Note: the PDK is modified. The flow below ran on ASAP7 with modified .lib files, in which the cells' delays, pin capacitances and power were randomly rescaled. The results are therefore not those of the original ASAP7. The other PDK files (.lef, .gds, wire RC) are unchanged.

<file path="src/rtl/fetch_unit.sv">
// fetch_unit: instruction fetch stage of the 16-bit RISC pipeline.
//
// Holds the fetch PC and issues one-word reads to instruction memory over a
// request/grant handshake. Returned words are tagged with their own address
// and buffered in a small in-order queue that decode drains with valid/ready.
// A redirect flushes the queue, restarts fetch at the new PC and discards
// every response still in flight.
//
// Ports
//   clk, rst_n         clock, asynchronous active-low reset
//   imem_req/addr      read request and word address (addr = fetch PC)
//   imem_gnt           request accepted this cycle
//   imem_rvalid/rdata  in-order read response
//   redirect_valid/pc  taken branch/jump: restart fetch at redirect_pc
//   if_valid           queue head valid toward decode
//   if_instruction     queue head instruction
//   if_pc/if_pc_plus1  address of the head instruction and that address + 1
//   id_ready           decode accepts the head this cycle
module fetch_unit #(
  parameter logic [15:0] RESET_PC    = 16'h0000,
  parameter int          QUEUE_DEPTH = 2
) (
  input  logic        clk,
  input  logic        rst_n,
  output logic        imem_req,
  output logic [15:0] imem_addr,
  input  logic        imem_gnt,
  input  logic        imem_rvalid,
  input  logic [15:0] imem_rdata,
  input  logic        redirect_valid,
  input  logic [15:0] redirect_pc,
  output logic        if_valid,
  output logic [15:0] if_instruction,
  output logic [15:0] if_pc,
  output logic [15:0] if_pc_plus1,
  input  logic        id_ready
);

  localparam int CNT_W = $clog2(QUEUE_DEPTH + 1);
  localparam int PTR_W = (QUEUE_DEPTH > 1) ? $clog2(QUEUE_DEPTH) : 1;

  localparam logic [CNT_W:0]   DEPTH_C    = (CNT_W + 1)'(QUEUE_DEPTH);
  localparam logic [CNT_W-1:0] FULL_C     = CNT_W'(QUEUE_DEPTH);
  localparam logic [PTR_W-1:0] LAST_PTR   = PTR_W'(QUEUE_DEPTH - 1);
  // Largest number of reads (live + stale) the counters can represent.
  localparam logic [CNT_W:0]   FLIGHT_MAX = (CNT_W + 1)'((1 << CNT_W) - 1);

  // Circular pointer increment that also works for non-power-of-two depths.
  function automatic logic [PTR_W-1:0] ptr_inc(input logic [PTR_W-1:0] p);
    return (p == LAST_PTR) ? '0 : p + 1'b1;
  endfunction

  logic [15:0]      fetch_pc;

  // Instruction queue: {instr, pc} entries, head is what decode sees.
  logic [15:0]      q_instr [QUEUE_DEPTH];
  logic [15:0]      q_pc    [QUEUE_DEPTH];
  logic [PTR_W-1:0] q_head;
  logic [PTR_W-1:0] q_tail;
  logic [CNT_W-1:0] count;

  // Per-request PC tags, one per live (non-stale) read in flight.
  logic [15:0]      tag_pc  [QUEUE_DEPTH];
  logic [PTR_W-1:0] tag_head;
  logic [PTR_W-1:0] tag_tail;

  // outstanding: live reads in flight (their data will be queued).
  // drop:        stale reads in flight (their data will be discarded).
  logic [CNT_W-1:0] outstanding;
  logic [CNT_W-1:0] drop;

  logic [CNT_W:0]   credit_used;
  logic [CNT_W:0]   in_flight;
  logic             grant;
  logic             push;
  logic             pop;

  always_comb begin
    credit_used = {1'b0, count} + {1'b0, outstanding};
    in_flight   = {1'b0, outstanding} + {1'b0, drop};
    // Credit covers queue slots only; the in_flight bound keeps drop from
    // wrapping when redirects arrive back to back against a slow memory.
    imem_req    = !redirect_valid && (credit_used < DEPTH_C) && (in_flight < FLIGHT_MAX);
    imem_addr   = fetch_pc;
    grant       = imem_req && imem_gnt;
    // Stale data drains first because memory answers in request order.
    push        = imem_rvalid && (drop == '0) && !redirect_valid;
    pop         = if_valid && id_ready;
  end

  // ---- request / credit control ----
  always_ff @(posedge clk or negedge rst_n) begin
    if (!rst_n) begin
      fetch_pc    <= RESET_PC;
      q_head      <= '0;
      q_tail      <= '0;
      count       <= '0;
      tag_head    <= '0;
      tag_tail    <= '0;
      outstanding <= '0;
      drop        <= '0;
    end else if (redirect_valid) begin
      fetch_pc    <= redirect_pc;
      // Empty the queue without moving the head, so the output holds.
      count       <= '0;
      q_tail      <= q_head;
      tag_tail    <= tag_head;
      // Every live read becomes stale; a response this cycle retires one
      // of them (stale or live, the total in flight drops by one).
      outstanding <= '0;
      drop        <= drop + outstanding - CNT_W'(imem_rvalid);
    end else begin
      if (grant) begin
        fetch_pc <= fetch_pc + 16'd1;
        tag_tail <= ptr_inc(tag_tail);
      end
      if (push) begin
        tag_head <= ptr_inc(tag_head);
        q_tail   <= ptr_inc(q_tail);
      end
      if (pop) begin
        q_head <= ptr_inc(q_head);
      end
      case ({push, pop})
        2'b10:   count <= count + 1'b1;
        2'b01:   count <= count - 1'b1;
        default: count <= count;
      endcase
      case ({grant, push})
        2'b10:   outstanding <= outstanding + 1'b1;
        2'b01:   outstanding <= outstanding - 1'b1;
        default: outstanding <= outstanding;
      endcase
      if (imem_rvalid && (drop != '0)) begin
        drop <= drop - 1'b1;
      end
    end
  end

  // ---- request tag capture ----
  always_ff @(posedge clk) begin
    if (grant) begin
      tag_pc[tag_tail] <= fetch_pc;
    end
  end

  // ---- response capture into the queue ----
  always_ff @(posedge clk or negedge rst_n) begin
    if (!rst_n) begin
      for (int i = 0; i < QUEUE_DEPTH; i++) begin
        q_instr[i] <= '0;
        q_pc[i]    <= '0;
      end
    end else if (push) begin
      q_instr[q_tail] <= imem_rdata;
      q_pc[q_tail]    <= tag_pc[tag_head];
    end
  end

  // ---- queue head toward decode ----
  always_comb begin
    if_valid       = (count != '0);
    if_instruction = q_instr[q_head];
    if_pc          = q_pc[q_head];
    if_pc_plus1    = q_pc[q_head] + 16'd1;
  end

  always @(posedge clk) begin
    if (rst_n) begin
      assert (!(imem_rvalid && (outstanding == '0) && (drop == '0)));
      assert (!(push && (count == FULL_C)));
    end
  end

endmodule
</file>
<file path="config.mk">
export PLATFORM = asap7
export DESIGN_NAME = fetch_unit
export DESIGN_NICKNAME = d
export VERILOG_FILES = /design/src/rtl/fetch_unit.sv
export SDC_FILE = /design/constraint.sdc
export NUM_CORES = 1
export LEC_CHECK = 0
export ABC_AREA = 1
export BUFFER_PORTS_ARGS = -buffer_cell BUFx2_ASAP7_75t_R
export CORE_MARGIN = 1.5
export CORE_UTILIZATION = 39
export CORNER = WC
export CTS_BUF_LIST = BUFx16f_ASAP7_75t_R
export DETAILED_ROUTE_END_ITERATION = 10
export PLACE_DENSITY = 0.65
export SETUP_SLACK_MARGIN = 5.0
export SLEW_MARGIN = 20
export SYNTH_ARGS = -nofsm -noshare
export SYNTH_HDL_FRONTEND = slang
export SYNTH_SLANG_ARGS = --single-unit
export WC_NLDM_LIB_FILES = /design/modified/asap7sc7p5t_AO_RVT_SS_nldm_211120.lib /design/modified/asap7sc7p5t_INVBUF_RVT_SS_nldm_220122.lib /design/modified/asap7sc7p5t_OA_RVT_SS_nldm_211120.lib /design/modified/asap7sc7p5t_SIMPLE_RVT_SS_nldm_211120.lib /design/modified/asap7sc7p5t_SEQ_RVT_SS_nldm_220123.lib
</file>
<file path="constraint.sdc">
# times in ps, capacitances in fF
create_clock -name clk -period 870 [get_ports clk]
set_clock_uncertainty 5 [all_clocks]
set_input_delay 43.5 -clock clk [delete_from_list [all_inputs] [get_ports clk]]
set_output_delay 43.5 -clock clk [all_outputs]
set_load 1 [all_outputs]
</file>
<file path="asap7_excerpts/config.mk">
# Some lines of asap7/config.mk
# The design's config.mk overrides what is set with ?=.
export DONT_USE_CELLS          = *x1p*_ASAP7* *xp*_ASAP7*
export DONT_USE_CELLS          += SDF* ICG*
export MIN_ROUTING_LAYER       ?= M2
export MIN_CLK_ROUTING_LAYER   ?= M4
export MAX_ROUTING_LAYER       ?= M7
</file>
<file path="asap7_excerpts/tech.lef">
# Some lines of asap7/lef/asap7_tech_1x_201209.lef
LAYER M2
  TYPE ROUTING ;
  DIRECTION HORIZONTAL ;
  WIDTH 0.018 ;
  PITCH 0.045 0.036 ;
END M2
LAYER M3
  TYPE ROUTING ;
  DIRECTION VERTICAL ;
  PITCH 0.036 ;
  WIDTH 0.018 ;
END M3
LAYER M4
  TYPE ROUTING ;
  DIRECTION HORIZONTAL ;
  PITCH 0.048 ;
  WIDTH 0.024 ;
END M4
LAYER M5
  TYPE ROUTING ;
  DIRECTION VERTICAL ;
  PITCH 0.048 ;
  WIDTH 0.024 ;
END M5
LAYER M6
  TYPE ROUTING ;
  DIRECTION HORIZONTAL ;
  PITCH 0.064 ;
  WIDTH 0.032 ;
END M6
LAYER M7
  TYPE ROUTING ;
  DIRECTION VERTICAL ;
  PITCH 0.064 ;
  WIDTH 0.032 ;
  TYPE ROUTING ;
  DIRECTION VERTICAL ;
END M7
# Some lines of asap7/lef/asap7sc7p5t_28_R_1x_220121a.lef
SITE asap7sc7p5t
  CLASS CORE ;
  SIZE 0.054 BY 0.270 ;
END asap7sc7p5t
</file>
<file path="asap7_excerpts/setRC.tcl">
# Some lines of asap7/setRC.tcl
# Resistance in kohm and capacitance in fF, per um of wire. Final timing uses extracted values instead.
set_layer_rc -layer M2 -resistance 4.62311E-02 -capacitance 1.84542E-01
set_layer_rc -layer M3 -resistance 3.63251E-02 -capacitance 1.53955E-01
set_layer_rc -layer M4 -resistance 2.03083E-02 -capacitance 1.89434E-01
set_layer_rc -layer M5 -resistance 1.93005E-02 -capacitance 1.71593E-01
set_layer_rc -layer M6 -resistance 1.18619E-02 -capacitance 1.76146E-01
set_layer_rc -layer M7 -resistance 1.25311E-02 -capacitance 1.47030E-01
set_wire_rc -signal -resistance 3.23151E-02 -capacitance 1.73323E-01
set_wire_rc -clock -resistance 5.13971E-02 -capacitance 1.44549E-01
</file>
<file path="asap7_excerpts/modified/cells.lib">
/* modified .lib: these are not the original PDK's values */
/* An excerpt, not the whole library; the values are the modified ones that the flow read. It holds,
   for a selection of cell families, the type with the most instances after synthesis of run 1. Some
   cells of the worst setup path after layout of run 1 are included. Some of that path's arcs have
   their delay table, with only the index points near the path's slews and loads. Further tables are
   examples, with their first few index points only. All files have the units and conditions of the
   first. Other cells, attributes and tables are omitted. */
/* /design/modified/asap7sc7p5t_AO_RVT_SS_nldm_211120.lib (modified) */
library (asap7sc7p5t_AO_RVT_SS_nldm_211120) {
  delay_model : table_lookup;
  capacitive_load_unit (1,ff);
  leakage_power_unit : "1pW";
  time_unit : "1ps";
  voltage_unit : "1V";
  input_threshold_pct_fall : 50;
  input_threshold_pct_rise : 50;
  nom_voltage : 0.63;
  output_threshold_pct_fall : 50;
  output_threshold_pct_rise : 50;
  slew_lower_threshold_pct_fall : 10;
  slew_lower_threshold_pct_rise : 10;
  slew_upper_threshold_pct_fall : 90;
  slew_upper_threshold_pct_rise : 90;
  lu_table_template (delay_template_7x7_x1) {
    variable_1 : input_net_transition;
    variable_2 : total_output_net_capacitance;
  }
  cell (AO21x1_ASAP7_75t_R) {
    area : 0.08748;
    leakage_power () {
      value : 1499.84;
    }
    pin (Y) {
      direction : output;
      function : "(A1 * A2) + (B)";
      timing () {
        related_pin : "A1";
        timing_sense : positive_unate;
        timing_type : combinational;
        cell_rise (delay_template_7x7_x1) {
          index_1 ("5, 10");
          index_2 ("0.72, 1.44");
          values ( \
            "26.7381, 32.4278", \
            "28.1064, 33.7995" \
          );
        }
      }
    }
    pin (A1) {
      direction : input;
      capacitance : 0.473346;
      rise_capacitance : 0.473346;
      fall_capacitance : 0.466495;
    }
    pin (A2) {
      direction : input;
      capacitance : 0.485992;
      rise_capacitance : 0.485773;
      fall_capacitance : 0.485992;
    }
    pin (B) {
      direction : input;
      capacitance : 0.48681;
      rise_capacitance : 0.483314;
      fall_capacitance : 0.48681;
    }
  }
}
/* /design/modified/asap7sc7p5t_INVBUF_RVT_SS_nldm_220122.lib (modified) */
library (asap7sc7p5t_INVBUF_RVT_SS_nldm_211120) {
  lu_table_template (delay_template_7x7_x1) {
    variable_1 : input_net_transition;
    variable_2 : total_output_net_capacitance;
  }
  cell (BUFx2_ASAP7_75t_R) {
    area : 0.0729;
    leakage_power () {
      value : 1867.04;
    }
    pin (Y) {
      direction : output;
      function : "A";
      timing () {
        related_pin : "A";
        timing_sense : positive_unate;
        timing_type : combinational;
        cell_fall (delay_template_7x7_x1) {
          index_1 ("10, 20");
          index_2 ("1.44, 2.88");
          values ( \
            "22.0067, 25.4808", \
            "24.7188, 28.2052" \
          );
        }
      }
    }
    pin (A) {
      direction : input;
      capacitance : 0.41533;
      rise_capacitance : 0.41533;
      fall_capacitance : 0.415227;
    }
  }
  cell (INVx11_ASAP7_75t_R) {
    area : 0.18954;
    pin (Y) {
      direction : output;
      function : "!A";
      timing () {
        related_pin : "A";
        timing_sense : negative_unate;
        timing_type : combinational;
        cell_rise (delay_template_7x7_x1) {
          index_1 ("80, 160");
          index_2 ("11.52, 23.04, 46.08, 92.16");
          values ( \
            "27.3336, 38.0725, 53.8849, 78.7606", \
            "35.8407, 50.7008, 72.5718, 104.417" \
          );
        }
      }
    }
    pin (A) {
      direction : input;
      capacitance : 5.98189;
      rise_capacitance : 5.98189;
      fall_capacitance : 5.97912;
    }
  }
  cell (INVx1_ASAP7_75t_R) {
    area : 0.04374;
    leakage_power () {
      value : 1039.52;
    }
    pin (Y) {
      direction : output;
      function : "!A";
    }
    pin (A) {
      direction : input;
      capacitance : 0.590341;
      rise_capacitance : 0.590341;
      fall_capacitance : 0.589674;
    }
  }
}
/* /design/modified/asap7sc7p5t_OA_RVT_SS_nldm_211120.lib (modified) */
library (asap7sc7p5t_OA_RVT_SS_nldm_211120) {
  lu_table_template (delay_template_7x7_x1) {
    variable_1 : input_net_transition;
    variable_2 : total_output_net_capacitance;
  }
  cell (OA21x2_ASAP7_75t_R) {
    area : 0.10206;
    leakage_power () {
      value : 2395.85;
    }
    pin (Y) {
      direction : output;
      function : "(A1 * B) + (A2 * B)";
      timing () {
        related_pin : "A1";
        timing_sense : positive_unate;
        timing_type : combinational;
        cell_rise (delay_template_7x7_x1) {
          index_1 ("5, 10");
          index_2 ("1.44, 2.88");
          values ( \
            "30.1973, 35.9995", \
            "31.7284, 37.5386" \
          );
        }
      }
    }
    pin (A1) {
      direction : input;
      capacitance : 0.451444;
      rise_capacitance : 0.447331;
      fall_capacitance : 0.451444;
    }
    pin (A2) {
      direction : input;
      capacitance : 0.477773;
      rise_capacitance : 0.477773;
      fall_capacitance : 0.477088;
    }
    pin (B) {
      direction : input;
      capacitance : 0.467815;
      rise_capacitance : 0.467815;
      fall_capacitance : 0.462481;
    }
  }
}
/* /design/modified/asap7sc7p5t_SIMPLE_RVT_SS_nldm_211120.lib (modified) */
library (asap7sc7p5t_SIMPLE_RVT_SS_nldm_211120) {
  lu_table_template (delay_template_7x7_x1) {
    variable_1 : input_net_transition;
    variable_2 : total_output_net_capacitance;
  }
  power_lut_template (power_template_7x7_x1) {
    variable_1 : input_transition_time;
    variable_2 : total_output_net_capacitance;
  }
  cell (AND2x2_ASAP7_75t_R) {
    area : 0.08748;
    leakage_power () {
      value : 2100.37;
    }
    pin (Y) {
      direction : output;
      function : "(A * B)";
      timing () {
        related_pin : "A";
        timing_sense : positive_unate;
        timing_type : combinational;
        cell_rise (delay_template_7x7_x1) {
          index_1 ("5, 10, 20");
          index_2 ("1.44, 2.88");
          values ( \
            "28.3316, 34.0124", \
            "29.7593, 35.4373", \
            "32.3821, 38.0424" \
          );
        }
      }
    }
    pin (A) {
      direction : input;
      capacitance : 0.380372;
      rise_capacitance : 0.380372;
      fall_capacitance : 0.371581;
    }
    pin (B) {
      direction : input;
      capacitance : 0.41683;
      rise_capacitance : 0.416405;
      fall_capacitance : 0.41683;
    }
  }
  cell (NAND2x1_ASAP7_75t_R) {
    area : 0.08748;
    leakage_power () {
      value : 1580.85;
    }
    pin (Y) {
      direction : output;
      function : "(!A) + (!B)";
      internal_power () {
        related_pin : "B";
        rise_power (power_template_7x7_x1) {
          index_1 ("5, 10");
          index_2 ("0.72, 1.44");
          values ( \
            "0.0789653, 0.0814353", \
            "0.0757223, 0.0788149" \
          );
        }
      }
    }
    pin (A) {
      direction : input;
      capacitance : 1.02664;
      rise_capacitance : 1.02664;
      fall_capacitance : 0.990586;
    }
    pin (B) {
      direction : input;
      capacitance : 1.02613;
      rise_capacitance : 1.02603;
      fall_capacitance : 1.02613;
    }
  }
  cell (NAND2x2_ASAP7_75t_R) {
    area : 0.1458;
    pin (Y) {
      direction : output;
      function : "(!A) + (!B)";
      timing () {
        related_pin : "A";
        timing_sense : negative_unate;
        timing_type : combinational;
        cell_rise (delay_template_7x7_x1) {
          index_1 ("20, 40");
          index_2 ("1.44, 2.88, 5.76");
          values ( \
            "16.3273, 20.2042, 27.8131", \
            "21.7977, 26.2678, 34.0494" \
          );
        }
      }
    }
    pin (A) {
      direction : input;
      capacitance : 1.98825;
      rise_capacitance : 1.98825;
      fall_capacitance : 1.92067;
    }
    pin (B) {
      direction : input;
      capacitance : 2.12115;
      rise_capacitance : 2.12115;
      fall_capacitance : 2.11859;
    }
  }
  cell (NOR2x1_ASAP7_75t_R) {
    area : 0.08748;
    leakage_power () {
      value : 1136.13;
    }
    pin (Y) {
      direction : output;
      function : "(!A * !B)";
      timing () {
        related_pin : "A";
        timing_sense : negative_unate;
        timing_type : combinational;
        cell_fall (delay_template_7x7_x1) {
          index_1 ("40, 80, 160");
          index_2 ("1.44, 2.88");
          values ( \
            "20.6918, 26.2509", \
            "28.3829, 35.9133", \
            "39.4264, 50.0182" \
          );
        }
      }
      internal_power () {
        related_pin : "B";
        rise_power (power_template_7x7_x1) {
          index_1 ("5, 10, 20");
          index_2 ("0.72, 1.44");
          values ( \
            "0.150413, 0.152602", \
            "0.14638, 0.149006", \
            "0.143127, 0.145263" \
          );
        }
      }
    }
    pin (A) {
      direction : input;
      capacitance : 0.921401;
      rise_capacitance : 0.89483;
      fall_capacitance : 0.921401;
    }
    pin (B) {
      direction : input;
      capacitance : 0.936541;
      rise_capacitance : 0.936541;
      fall_capacitance : 0.934852;
    }
  }
  cell (OR3x1_ASAP7_75t_R) {
    area : 0.08748;
    leakage_power () {
      value : 913.322;
    }
    pin (Y) {
      direction : output;
      function : "(A) + (B) + (C)";
      timing () {
        related_pin : "A";
        timing_sense : positive_unate;
        timing_type : combinational;
        cell_rise (delay_template_7x7_x1) {
          index_1 ("5, 10");
          index_2 ("0.72, 1.44");
          values ( \
            "16.5557, 20.7498", \
            "18.0566, 22.2713" \
          );
        }
      }
    }
    pin (A) {
      direction : input;
      capacitance : 0.587622;
      rise_capacitance : 0.587622;
      fall_capacitance : 0.58683;
    }
    pin (B) {
      direction : input;
      capacitance : 0.546666;
      rise_capacitance : 0.539611;
      fall_capacitance : 0.546666;
    }
    pin (C) {
      direction : input;
      capacitance : 0.547224;
      rise_capacitance : 0.537664;
      fall_capacitance : 0.547224;
    }
  }
  cell (TIEHIx1_ASAP7_75t_R) {
    area : 0.04374;
    leakage_power () {
      value : 1.03824;
    }
    pin (H) {
      direction : output;
      function : "1";
    }
  }
  cell (XOR2x2_ASAP7_75t_R) {
    area : 0.16038;
    leakage_power () {
      value : 4015.67;
    }
    pin (Y) {
      direction : output;
      function : "(A * !B) + (!A * B)";
      timing () {
        related_pin : "A";
        timing_sense : positive_unate;
        timing_type : combinational;
        when : "!B";
        cell_rise (delay_template_7x7_x1) {
          index_1 ("5, 10");
          index_2 ("1.44, 2.88");
          values ( \
            "28.833, 34.1623", \
            "30.1043, 35.4223" \
          );
        }
      }
    }
    pin (A) {
      direction : input;
      capacitance : 0.923508;
      rise_capacitance : 0.854023;
      fall_capacitance : 0.923508;
    }
    pin (B) {
      direction : input;
      capacitance : 0.98226;
      rise_capacitance : 0.98226;
      fall_capacitance : 0.973536;
    }
  }
}
/* /design/modified/asap7sc7p5t_SEQ_RVT_SS_nldm_220123.lib (modified) */
library (asap7sc7p5t_SEQ_RVT_SS_nldm_220123) {
  lu_table_template (delay_template_7x7) {
    variable_1 : input_net_transition;
    variable_2 : total_output_net_capacitance;
  }
  power_lut_template (passive_power_template_7x1) {
    variable_1 : input_transition_time;
  }
  cell (DFFASRHQNx1_ASAP7_75t_R) {
    area : 0.37908;
    leakage_power () {
      value : 3163.47;
    }
    pin (QN) {
      direction : output;
      function : "IQN";
      timing () {
        related_pin : "CLK";
        timing_sense : non_unate;
        timing_type : rising_edge;
        cell_fall (delay_template_7x7) {
          index_1 ("10, 20");
          index_2 ("1.44, 2.88");
          values ( \
            "94.2981, 108.922", \
            "98.0866, 112.716" \
          );
        }
      }
    }
    pin (CLK) {
      direction : input;
      capacitance : 0.512099;
      rise_capacitance : 0.512099;
      fall_capacitance : 0.511407;
      internal_power () {
        when : "(!D * !RESETN * !SETN * !QN)";
        rise_power (passive_power_template_7x1) {
          index_1 ("5, 10");
          values ( \
            "0.157078, 0.155915" \
          );
        }
      }
    }
    pin (D) {
      direction : input;
      capacitance : 0.622817;
      rise_capacitance : 0.622817;
      fall_capacitance : 0.615598;
    }
    pin (RESETN) {
      direction : input;
      capacitance : 0.830749;
      rise_capacitance : 0.830749;
      fall_capacitance : 0.827258;
    }
    pin (SETN) {
      direction : input;
      capacitance : 1.21116;
      rise_capacitance : 1.21116;
      fall_capacitance : 1.21056;
    }
    ff (IQN,IQNN) {
      clear : "!SETN";
      clocked_on : "CLK";
      next_state : "!D";
      preset : "!RESETN";
    }
  }
}
</file>
# results with the modified .lib
## Use of the excerpt's cells after synthesis of run 1

Instances and area:

| library cell | count | area (um^2) |
|---|---|---|
| NOR2x1 | 151 | 13.209 |
| DFFASRHQNx1 | 90 | 34.117 |
| NAND2x1 | 79 | 6.911 |
| AO21x1 | 71 | 6.211 |
| INVx1 | 70 | 3.062 |
| OA21x2 | 53 | 5.409 |
| BUFx2 | 31 | 2.260 |
| AND2x2 | 29 | 2.537 |
| XOR2x2 | 18 | 2.887 |
| OR3x1 | 9 | 0.787 |
| NAND2x2 | 6 | 0.875 |
| INVx11 | 1 | 0.190 |
| TIEHIx1 | 1 | 0.044 |
| types not in the excerpt (21) | 148 | 24.830 |
| all cells | 757 | 103.328 |

## Worst setup path after layout of run 1, arc by arc

With extracted wires. A load is pins plus wire; the timer also models wire resistance, so a delay can differ from the table's value at that load.

- Kind: register to output
- Launch clock arrival: 55.3 ps

Arc by arc:

| library cell | pins | edge in and out | wire delay to the input (ps) | slew at the input (ps) | fanout | load (fF) | cell delay (ps) | arrival at the output (ps) |
|---|---|---|---|---|---|---|---|---|
| DFFASRHQNx1 | CLK->QN | rise->fall | 0.0 | 11.5 | 2 | 1.66 | 97.0 | 152.4 |
| BUFx3 | A->Y | fall->fall | 0.1 | 48.6 | 39 | 39.23 | 73.4 | 225.9 |
| INVx11 | A->Y | fall->rise | 3.7 | 113.9 | 27 | 29.48 | 47.3 | 276.9 |
| NOR2x1 | B->Y | rise->fall | 1.9 | 64.9 | 1 | 0.98 | 20.1 | 298.8 |
| NOR2x1 | B->Y | fall->rise | 0.0 | 19.2 | 3 | 3.99 | 27.0 | 325.9 |
| NOR2x2 | A->Y | rise->fall | 0.7 | 48.3 | 4 | 6.38 | 29.1 | 355.7 |
| NAND2x2 | A->Y | fall->rise | 0.6 | 33.6 | 4 | 3.08 | 24.8 | 381.1 |
| NOR2x1 | B->Y | rise->fall | 0.3 | 28.8 | 2 | 2.14 | 18.8 | 400.2 |
| NAND2x1 | B->Y | fall->rise | 0.1 | 21.9 | 3 | 3.10 | 27.4 | 427.7 |
| NOR2x1 | A->Y | rise->fall | 0.2 | 53.1 | 2 | 1.97 | 25.4 | 453.4 |
| NOR2x1 | B->Y | fall->rise | 0.1 | 26.1 | 1 | 1.01 | 14.4 | 467.9 |
| NOR2x1 | B->Y | rise->fall | 0.1 | 18.0 | 1 | 0.49 | 9.9 | 477.9 |
| BUFx2 | A->Y | fall->fall | 0.0 | 10.6 | 1 | 1.39 | 22.0 | 499.9 |

- Arrival time: 500.1 ps
- Data required time: 821.5 ps
- Setup slack: 321.4 ps

# results with the modified .lib
==> flow_summary_export.csv, run 1 <==
group,metric,value,unit
critical_path,path_buf_inv,3,
clock_network,h-tree-depth,4,
final_layout,drive_gt1_share,29.83,%
drt,wl,1.848,mm
yosys,syn_area,103.3,um2
clock_network,cts_root_buf,"BUFx16f",
timing,period_needed,548.6,ps
yosys,synth_seq_cells,122,
placement,dp.final_hpwl,1.333,mm
floorplan,rows,59,
clock_network,clk_latency,56,ps
yosys,synth.most_common_cell,"NOR2x1",
placement,place_ws,346.1,ps
critical_path,path_max_fanout,39,
clock_network,clockBufferDepth,2,
critical_path,crit_chain,"BUFx3, INVx11, NOR2x1, NOR2x1, NOR2x2, NAND2x2, NOR2x1, NAND2x1, NOR2x1, NOR2x1, NOR2x1, BUFx2",
final_layout,fin_nets,967,
power,power_density,5682,nW/um2
timing,setup-violations-final,0,
power,power,689.1,uW
yosys,synth_async_sr_flop_share,73.77,%
yosys,post-synth-top-area-cell,"DFFASRHQNx1",
critical_path,required,822,ps
drt,wl_m4,152,um
timing,fin_crit_sh,63.05,%
placement,place.gp.congestion,0.5173,
drt,num_vias,6445,
drt,via_per_inst,6.080,
drt,drtPass1Iterations,4,
yosys,ys.flop_type,"DFFASRHQNx1",
grt,groute.usage.overall,6.234,%
yosys,synth_common_cells,"NOR2x1 (151), DFFASRHQNx1 (90), NAND2x1 (79), AO21x1 (71), INVx1 (70)",
yosys,synth_top_area_share,33.02,%
drt,wl_m3,823,um
critical_path,end_kind,"primary output",
grt,grt_first_pass_wirelength,3.006,mm
yosys,seq_area_frac_synth,42.05,%
drt,ant_nets,0,
yosys,yosys_warnings,1,
floorplan,core,258.9,um2
clock_network,cts_tree,"built",
placement,port-buffer-count,103,
floorplan,dieHeight,19.28,um
timing,slew_violations,0,
clock_network,path_clk_slew,12,ps
drt,wl_m2,818,um
drt,drc_errors,0,
timing,tightest_slew,238.4,ps
timing,fmax,1823,MHz
clock_network,ctsHoldBuffers,1,
timing,slew_headroom,25.51,%
timing,rsz0062_at_grt,"no",
final_layout,diodes,0,
yosys,synth_area_per_cell,0.1365,um2
critical_path,cpMostUsedCell,"NOR2x1",
outcome,status,"finished, final reports clean",
grt,overflow,0,
run,cap_violations,0,
clock_network,cts_sinks,122,
timing,tns,0,ps
clock_network,cts_setup_buffers,0,
drt,drt_iter0_drc,133,
worst_hold_path,min_path_type,"input port to register",
grt,first_global_vias,5978,
drt,wire_per_inst,1.743,um
power,ir_worst_vdd,2325,uV
critical_path,max_stage_delay,97,ps
floorplan,boundaryPins,104,
critical_path,startpoint_type,"register",
final_layout,syn2layout_area_growth,17.37,%
yosys,synth_area_leaders,"DFFASRHQNx1 (33%), NOR2x1 (13%), DFFHQNx1 (9.0%), NAND2x1 (6.7%), AO21x1 (6.0%)",
power,p_leak,1098,nW
clock_network,numCtsBuffers,17,
yosys,syn_inst,757,
critical_path,slowest_stage,"DFFASRHQNx1",
floorplan,start_util,39.91,%
critical_path,cpLargestDelayFamily,"simple AND/OR/NAND/NOR gates",
critical_path,worst_ep_arrival_time,500,ps
timing,layout_setup_ws,321.4,ps
floorplan,dieArea,371.6,um2
critical_path,critical_path_class,"register to primary output",
grt,grt_max_degree,49,
yosys,synth_cell_types,34,
floorplan,die_w,19.28,um
timing,finalHoldViolations,0,
clock_network,cts_resized,0,
[area by class of cell]
type                    count  area, um2
multi-input cells         509      51.53
fillers                  1351      137.7
well taps                 118      3.441
tie cells                  90      3.937
clock inverters            14      1.137
clock buffers              18      5.774
flip-flops and latches    122      43.45
repair buffers            112      8.384
inverters                  77      3.630
[logic make-up after synthesis]
family          count (synthesis)  synth area share (%)
compound gates                178                 17.41
xor+xnor                       22                 3.443
buf+inv                       125                 8.043
flops                         122                 42.05
other cells                     1               0.04233
simple gates                  309                 29.01
[metrics by stage]
step	instances	cell area [um2]	hold slack, ps	util (%)
6_report	1060	121.3	2.654	46.84
5_1_grt	1060	121.3	3.136	46.84
4_1_cts	1058	121.0	2.353	46.74
3_5_place_dp	1025	114.0	62.09	44.04
3_3_place_gp	1025	114.0	61.14	44.04
2_1_floorplan	846	107.2	9.405	-
[layout by cell type, fill, tap and decap left out, drive strengths merged]
cell,instances
OA21,53
TIEHI,90
OR3,9
NOR3,14
OAI22,2
NOR2,162
DFFHQN,32
NAND2,85
AOI22,3
AOI21,32
NAND3,5
AO21,76
OAI21,12
INV,91
XNOR2,2
AND2,32
DFFASRHQN,90
XOR2,20
AND3,2
BUF,130
[worst min-delay path, delay by kind of cell]
kind            cells  cell delay [ps]
compound gates      1               12
buf+inv             2               28
[worst paths after layout]
kind                                    to  slack (ps)      startpoint  cells past startpoint
setup / recovery           if_pc_plus1[15]         321          q_head                     12
hold / removal                imem_addr[3]           3  redirect_pc[3]                      3
hold reg to reg               tag_pc[1][9]          93    tag_pc[1][9]                      2
min in group asynchronous          drop[0]          11           rst_n                      1
max in group asynchronous      q_instr[21]         680           rst_n                      2
setup reg to reg                  q_pc[25]         337         drop[0]                      8
[flip-flops by register name (all words and copies together) (netlist names)]
register / cells
drop: 2
tag_head: 1
outstanding: 2
count: 2
tag_pc: 32
tag_tail: 1
q_pc: 32
imem_addr: 16
q_instr: 32
q_head: 1
q_tail: 1
[power breakdown]
part	internal [mW]	leakage, nW	switching [mW]
logic	0.135	688	0.202
registers	0.170	259	0.0533
clock network	0.0609	152	0.0669
[routing by layer]
layer | vias to the layer above | track usage [%] | share of wire, %
M1 | 2617 | - | -
M2 | 3466 | 15.79 | 44
M3 | 302 | 11.05 | 45
M4 | 60 | 2.001 | 8.2
M5 | 0 | 1.951 | 2.9
M6 | 0 | 0 | 0
M7 | - | 0 | 0
Note: power is estimated with default switching activity, not from simulation.
==> run 2, diff against run 1 <==
--- a/config.mk
+++ b/config.mk
@@ -5,14 +5,14 @@
 export SDC_FILE = /design/constraint.sdc
 export NUM_CORES = 1
 export LEC_CHECK = 0
-export ABC_AREA = 1
+export ABC_AREA = 0
 export BUFFER_PORTS_ARGS = -buffer_cell BUFx2_ASAP7_75t_R
 export CORE_MARGIN = 1.5
 export CORE_UTILIZATION = 39
 export CORNER = WC
 export CTS_BUF_LIST = BUFx16f_ASAP7_75t_R
 export DETAILED_ROUTE_END_ITERATION = 10
-export PLACE_DENSITY = 0.65
+export PLACE_DENSITY = 0.66
 export SETUP_SLACK_MARGIN = 5.0
 export SLEW_MARGIN = 20
 export SYNTH_ARGS = -nofsm -noshare
==> constraint.sdc (replaced) <==
# times in ps, capacitances in fF
create_clock -name clk -period 532 [get_ports clk]
set_clock_uncertainty 5 [all_clocks]
set_input_delay 26.6 -clock clk [delete_from_list [all_inputs] [get_ports clk]]
set_output_delay 26.6 -clock clk [all_outputs]
set_load 1 [all_outputs]
# results with the modified .lib
==> run 2 against run 1 <==
Compared with the run above: sequential cell count did not move; combinational power rose by 40%; global-route usage rose by 0.41 points; clock power rose by 68%; worst hold slack got worse by 2.0 ps; register-to-register slack got worse by 300 ps; final area fell by 3.7%; sequential share of layout area rose by 1.4 points; critical endpoint unchanged.
==> flow_summary_export.csv, run 2 <==
group,metric,value,unit
worst_hold_path,min_path_type,"input port to asynchronous set/reset pin",
placement,placed_cell_area,106.9,um2
final_layout,reg_top3,"q_instr (32), q_pc (32), tag_pc (32)",
grt,grt_max_degree,65,
critical_path,path_buf_inv,2,
drt,wl,1.846,mm
drt,drc_errors,0,
run,cap_violations,0,
yosys,synth_area_per_cell,0.1418,um2
timing,slew_violations,0,
clock_network,cts_tree,"built",
final_layout,layout_common_cells,"BUFx2 (124), AO21x1 (92), DFFASRHQNx1 (90), TIEHIx1 (90), NOR2x1 (75)",
clock_network,cts_root_buf,"BUFx16f",
outcome,status,"finished, final reports clean",
yosys,synth_async_sr_flop_share,73.77,%
yosys,synth_area_leaders,"DFFASRHQNx1 (37%), DFFHQNx1 (10%), AO21x1 (8.6%), NOR2x1 (7.0%), AND2x2 (5.5%)",
power,p_leak,1107,nW
timing,fin_crit_sh,96.93,%
timing,tightest_slew,194.7,ps
drt,wire_per_inst,1.848,um
timing,slew_headroom,39.16,%
yosys,synth_common_cells,"AO21x1 (92), DFFASRHQNx1 (90), NOR2x1 (75), AND2x2 (59), BUFx2 (51)",
critical_path,required,500,ps
critical_path,slowest_stage,"DFFASRHQNx1",
yosys,syn_inst,657,
clock_network,path_clk_slew,12,ps
final_layout,fin_nets,912,
critical_path,crit_chain,"BUFx6f, AND2x2, AOI21x1, AND4x2, AND4x2, AND4x1, XOR2x1, BUFx2",
grt,grt_first_pass_wirelength,2.954,mm
critical_path,cpMostUsedCell,"AND4x2",
yosys,synth_seq_cells,122,
final_layout,drive_gt1_share,36.30,%
floorplan,die_w,18.46,um
placement,dp.final_hpwl,1.290,mm
final_layout,stdcell_area,116.8,um2
placement,place.gp.congestion,0.5377,
yosys,ys.flop_type,"DFFASRHQNx1",
placement,port-buffer-count,103,
yosys,yosys_warnings,1,
critical_path,worst_ep_arrival_time,484,ps
clock_network,clockBufferDepth,2,
final_layout,final_common_cell,"BUFx2",
critical_path,critical_path_class,"register to primary output",
drt,via_per_inst,6.451,
final_layout,diodes,0,
clock_network,clk_latency,61,ps
grt,overflow,0,
drt,ant_nets,0,
power,power_density,8831,nW/um2
yosys,synth_top_area_share,36.62,%
floorplan,boundaryPins,104,
drt,drt_iter0_drc,178,
floorplan,rows,56,
clock_network,cts_sinks,122,
yosys,synth.most_common_cell,"AO21x1",
clock_network,numCtsBuffers,17,
critical_path,path_max_fanout,14,
grt,groute.usage.overall,6.640,%
yosys,seq_area_frac_synth,46.64,%
timing,period_needed,515.7,ps
critical_path,end_kind,"primary output",
timing,fmax,1939,MHz
floorplan,core,232.7,um2
drt,drtPass1Iterations,6,
timing,rsz0062_at_grt,"no",
grt,first_global_vias,5715,
timing,setup-violations-final,0,
floorplan,start_util,40.04,%
critical_path,cpLargestDelayFamily,"simple AND/OR/NAND/NOR gates",
timing,finalHoldViolations,0,
critical_path,max_stage_delay,95,ps
clock_network,h-tree-depth,4,
yosys,syn_area,93.17,um2
yosys,synth_cell_types,36,
critical_path,startpoint_type,"register",
floorplan,dieArea,340.6,um2
timing,tns,0,ps
floorplan,dieHeight,18.46,um
final_layout,syn2layout_area_growth,25.41,%
power,ir_worst_vdd,3702,uV
yosys,post-synth-top-area-cell,"DFFASRHQNx1",
drt,num_vias,6445,
## run 2: path summary, 6_finish.rpt
path,startpoint,endpoint,slack [ps],depth (start not counted)
max reg2reg,imem_addr[2],imem_addr[13],40,6
min reg2reg,tag_pc[0][0],tag_pc[0][0],89,2
min,rst_n,drop[0],0.6,2
min in group clk,id_ready,count[1],3,3
max in group asynchronous,rst_n,q_pc[2],378,3
max,q_head,if_pc_plus1[15],16,8
## run 2: cell type report
cell class                      instances  area, um2
Tap cell                              112      3.266
Clock inverter                         14      1.954
Fill cell                            1202      115.9
Sequential cell                       122      43.45
Timing Repair Buffer                  161      12.63
Tie cell                               90      3.937
Multi-Input combinational cell        445      44.19
Inverter                               37      1.648
Clock buffer                           18      5.774
## run 2: power breakdown
group          switching [mW]  total [mW]  leakage [nW]  internal, mW
Clock                   0.114       0.215           158         0.101
Sequential             0.0730       0.345           256         0.271
Combinational           0.258       0.472           694         0.213
Total                   0.445        1.03          1110         0.586
## run 2: worst register-to-register path, stage by stage (launching register included)
cell and delay (ps):
DFFASRHQNx1 100, OR5x1 86, OR4x1 72, OR4x1 76, OR4x1 62, XNOR2x1 17
AO21x1 34
## run 2: through the flow
| stage | instances | hold slack, ps | power (mW) | utilization (%) | setup WS, ps |
|---|---|---|---|---|---|
| after floorplan | 746 | -7.495 | 0.7036 | - | 52.69 |
| after global placement | 938 | 53.42 | 0.8128 | 45.93 | 56.96 |
| after detailed placement | 938 | 53.82 | 0.8158 | 45.93 | 50.00 |
| after CTS | 992 | 0.3927 | 1.038 | 49.96 | 5.433 |
| after global routing | 999 | 3.403 | 1.087 | 50.21 | 4.509 |
| final | 999 | 0.6069 | 1.032 | 50.21 | 16.31 |
## run 2: what timing repair did
action                                  4_1_cts  5_1_grt
pin swaps                                     1        3
setup buffers                                 1        6
hold buffers                                 20        1
endpoints found under the hold margin        64        1
cloned                                        1        0
resized for setup                             1        0
endpoints found under the setup margin        3        3
## run 2: layer usage
metal / global-route usage (%) / wire length [um]
M4: 2.558 / 185
M2: 17.25 / 808
M7: 0 / 0
M6: 0 / 0
M3: 11.09 / 794
M5: 2.061 / 58
## run 2: cells by family (layout without fill, tap and decap cells)
logic type	Yosys count	after routing	synth area share, %
AND/OR/NAND/NOR	227	227	22.00
AO/OA/AOI/OAI	192	192	20.91
flip-flops	122	122	46.64
buffers and inverters	89	230	5.884
XOR/XNOR	26	26	4.523
other	1	90	0.04695
==> run 3, diff against run 2 <==
--- a/config.mk
+++ b/config.mk
@@ -7,12 +7,14 @@
 export LEC_CHECK = 0
 export ABC_AREA = 0
 export BUFFER_PORTS_ARGS = -buffer_cell BUFx2_ASAP7_75t_R
+export CAP_MARGIN = 20
 export CORE_MARGIN = 1.5
 export CORE_UTILIZATION = 39
 export CORNER = WC
 export CTS_BUF_LIST = BUFx16f_ASAP7_75t_R
 export DETAILED_ROUTE_END_ITERATION = 10
 export PLACE_DENSITY = 0.66
+export REMOVE_ABC_BUFFERS = 1
 export SETUP_SLACK_MARGIN = 5.0
 export SLEW_MARGIN = 20
 export SYNTH_ARGS = -nofsm -noshare
# results with the modified .lib
==> run 3 against run 2 <==
Compared with the run above: the run now ends with hold timing unresolved; cell count is 0.10% lower; power fell by 1.7%; sequential power hardly changed; fmax is 0.73% lower; critical endpoint unchanged.
==> flow_summary_export.csv, run 3 (synthesis results as in run 2) <==
group,metric,value,unit
outcome,status,"finished, violations left",
outcome,violations,"hold timing",
timing,fmax,1925,MHz
placement,port-buffer-count,103,
floorplan,die_w,18.46,um
critical_path,timing.rr.end,"imem_addr[13]",
clock_network,numCtsBuffers,17,
final_layout,reg_top3,"q_instr (32), q_pc (32), tag_pc (32)",
grt,grt_first_pass_wirelength,2.929,mm
critical_path,end_kind,"primary output",
power,internal_power,579.4,uW
timing,slew_headroom,39.35,%
final_layout,drive_gt1_share,36.34,%
power,seqPwrFrac,33.8,%
critical_path,worst_r2r_path_depth,6,
critical_path,required,500,ps
grt,groute.usage.overall,6.586,%
critical_path,critical_path_class,"register to primary output",
drt,via_per_inst,6.352,
critical_path,path_max_fanout,10,
power,power,1.015,mW
timing,rsz0062_at_grt,"yes",
power,ir_worst_vdd,3453,uV
power,p_leak,1096,nW
floorplan,core,232.7,um2
final_layout,fin_nets,913,
clock_network,path_clk_slew,12,ps
final_layout,final_common_cell,"BUFx2",
clock_network,cts_root_buf,"BUFx16f",
drt,drtPass1Iterations,4,
critical_path,path_buf_inv,2,
placement,placed_cell_area,107.2,um2
drt,wl,1.833,mm
placement,place_ws,37.65,ps
final_layout,stdcell_area,115.8,um2
timing,layout_setup_ws,12.49,ps
power,p_sw,434.0,uW
power,power_density,8764,nW/um2
critical_path,max_stage_delay,101,ps
timing,period_needed,519.5,ps
critical_path,cpLargestDelayFamily,"simple AND/OR/NAND/NOR gates",
floorplan,dieArea,340.6,um2
clock_network,cts_tree,"built",
power,clkPwrFrac,19.3,%
timing,fin_crit_sh,97.65,%
final_layout,diodes,0,
floorplan,start_util,40.04,%
critical_path,worst_ep_arrival_time,488,ps
power,power_frac_comb,46.9,%
clock_network,clockBufferDepth,2,
critical_path,cpMostUsedCell,"AND4x2",
placement,place.gp.congestion,0.5324,
grt,grt_max_degree,46,
worst_hold_path,min_path_type,"input port to asynchronous set/reset pin",
grt,overflow,0,
power,switching_share,42.78,%
drt,wire_per_inst,1.837,um
timing,whs,-4.952,ps
critical_path,slowest_stage,"DFFASRHQNx1",
clock_network,cts_sinks,122,
drt,ant_nets,0,
critical_path,startpoint_type,"register",
timing,slew_violations,0,
clock_network,h-tree-depth,4,
floorplan,rows,56,
timing,tightest_slew,194.1,ps
final_layout,syn2layout_area_growth,24.26,%
timing,setup-violations-final,0,
critical_path,crit_chain,"BUFx6f, AND2x4, AOI21x1, AND4x2, AND4x2, AND4x1, XOR2x1, BUFx3",
grt,first_global_vias,5815,
final_layout,fillers,1221,
placement,dp.final_hpwl,1.324,mm
run,cap_violations,0,
drt,num_vias,6339,
critical_path,r2r-start,"imem_addr[1]",
floorplan,boundaryPins,104,
timing,finalHoldViolations,3,
drt,drt_iter0_drc,103,
final_layout,layout_common_cells,"BUFx2 (121), AO21x1 (92), DFFASRHQNx1 (90), TIEHIx1 (90), NOR2x1 (75)",
drt,drc_errors,0,
clock_network,clk_latency,56,ps
floorplan,dieHeight,18.46,um
critical_path,rrSetupSlack,37,ps
run 3: changes by cell type in the layout (fill, tap and decap cells not counted), sizes merged:
cell     previous run  this run
INV                48        50
CKINVDC             3         0
run 3: how the worst max path moves through the flow:
| stage | end | start | depth (start not counted) | slack (ps) |
|---|---|---|---|---|
| 2_1_floorplan | if_pc_plus1[15] | q_head | 6 | -242 |
| 3_3_place_gp | if_pc_plus1[15] | q_head | 8 | 45 |
| 3_5_place_dp | if_pc_plus1[15] | q_head | 8 | 38 |
| 4_1_cts | if_pc_plus1[15] | q_head | 9 | 7 |
| 5_1_grt | if_pc_plus1[15] | q_head | 8 | -2 |
| 6_report | if_pc_plus1[15] | q_head | 8 | 12 |
run 3: power groups by stage:
stage	sequential (mW)	clock (mW)	combinational [mW]
final	0.343	0.196	0.476
after global routing	0.350	0.205	0.513
after CTS	0.343	0.198	0.479
after detailed placement	0.344	0	0.474
after global placement	0.344	0	0.472
after floorplan	0.351	0	0.342
run 3: area by class of cell:
class                           count  area (um2)  area share [%]
Timing Repair Buffer              162       12.76           11.02
Sequential cell                   122       43.45           37.53
Tap cell                          112       3.266           2.821
Tie cell                           90       3.937           3.401
Multi-Input combinational cell    445       44.31           38.27
Clock buffer                       17       5.453           4.710
Inverter                           37       1.662           1.436
Clock inverter                     13      0.9331          0.8060
run 3: metal layers:
layer	vias to the layer above	wire (um)	global-route usage, %
M1	2511	-	-
M2	3438	789	16.25
M3	336	831	12.07
M4	54	162	2.217
M5	0	49	1.908
M6	0	0	0
M7	-	0	0
run 3: timing repair:
item                                    in CTS  in global routing
endpoints found under the hold margin       76                  0
hold buffers                                21                  0
pin swaps                                    2                  4
setup buffers                                2                  2
endpoints found under the setup margin       3                  3
resized for setup                            1                  6
gates cloned                                 0                  1
run 3: metrics by stage:
stage / util [%] / cells / TNS [ps] / hold slack (ps)
2_1_floorplan: - / 694 / -9079 / -7.495
3_3_place_gp: 46.08 / 942 / 0 / 48.02
3_5_place_dp: 46.08 / 942 / 0 / 47.90
4_1_cts: 49.57 / 995 / 0 / 1.707
5_1_grt: 49.75 / 998 / -1.606 / 1.244
6_report: 49.75 / 998 / 0 / -4.952
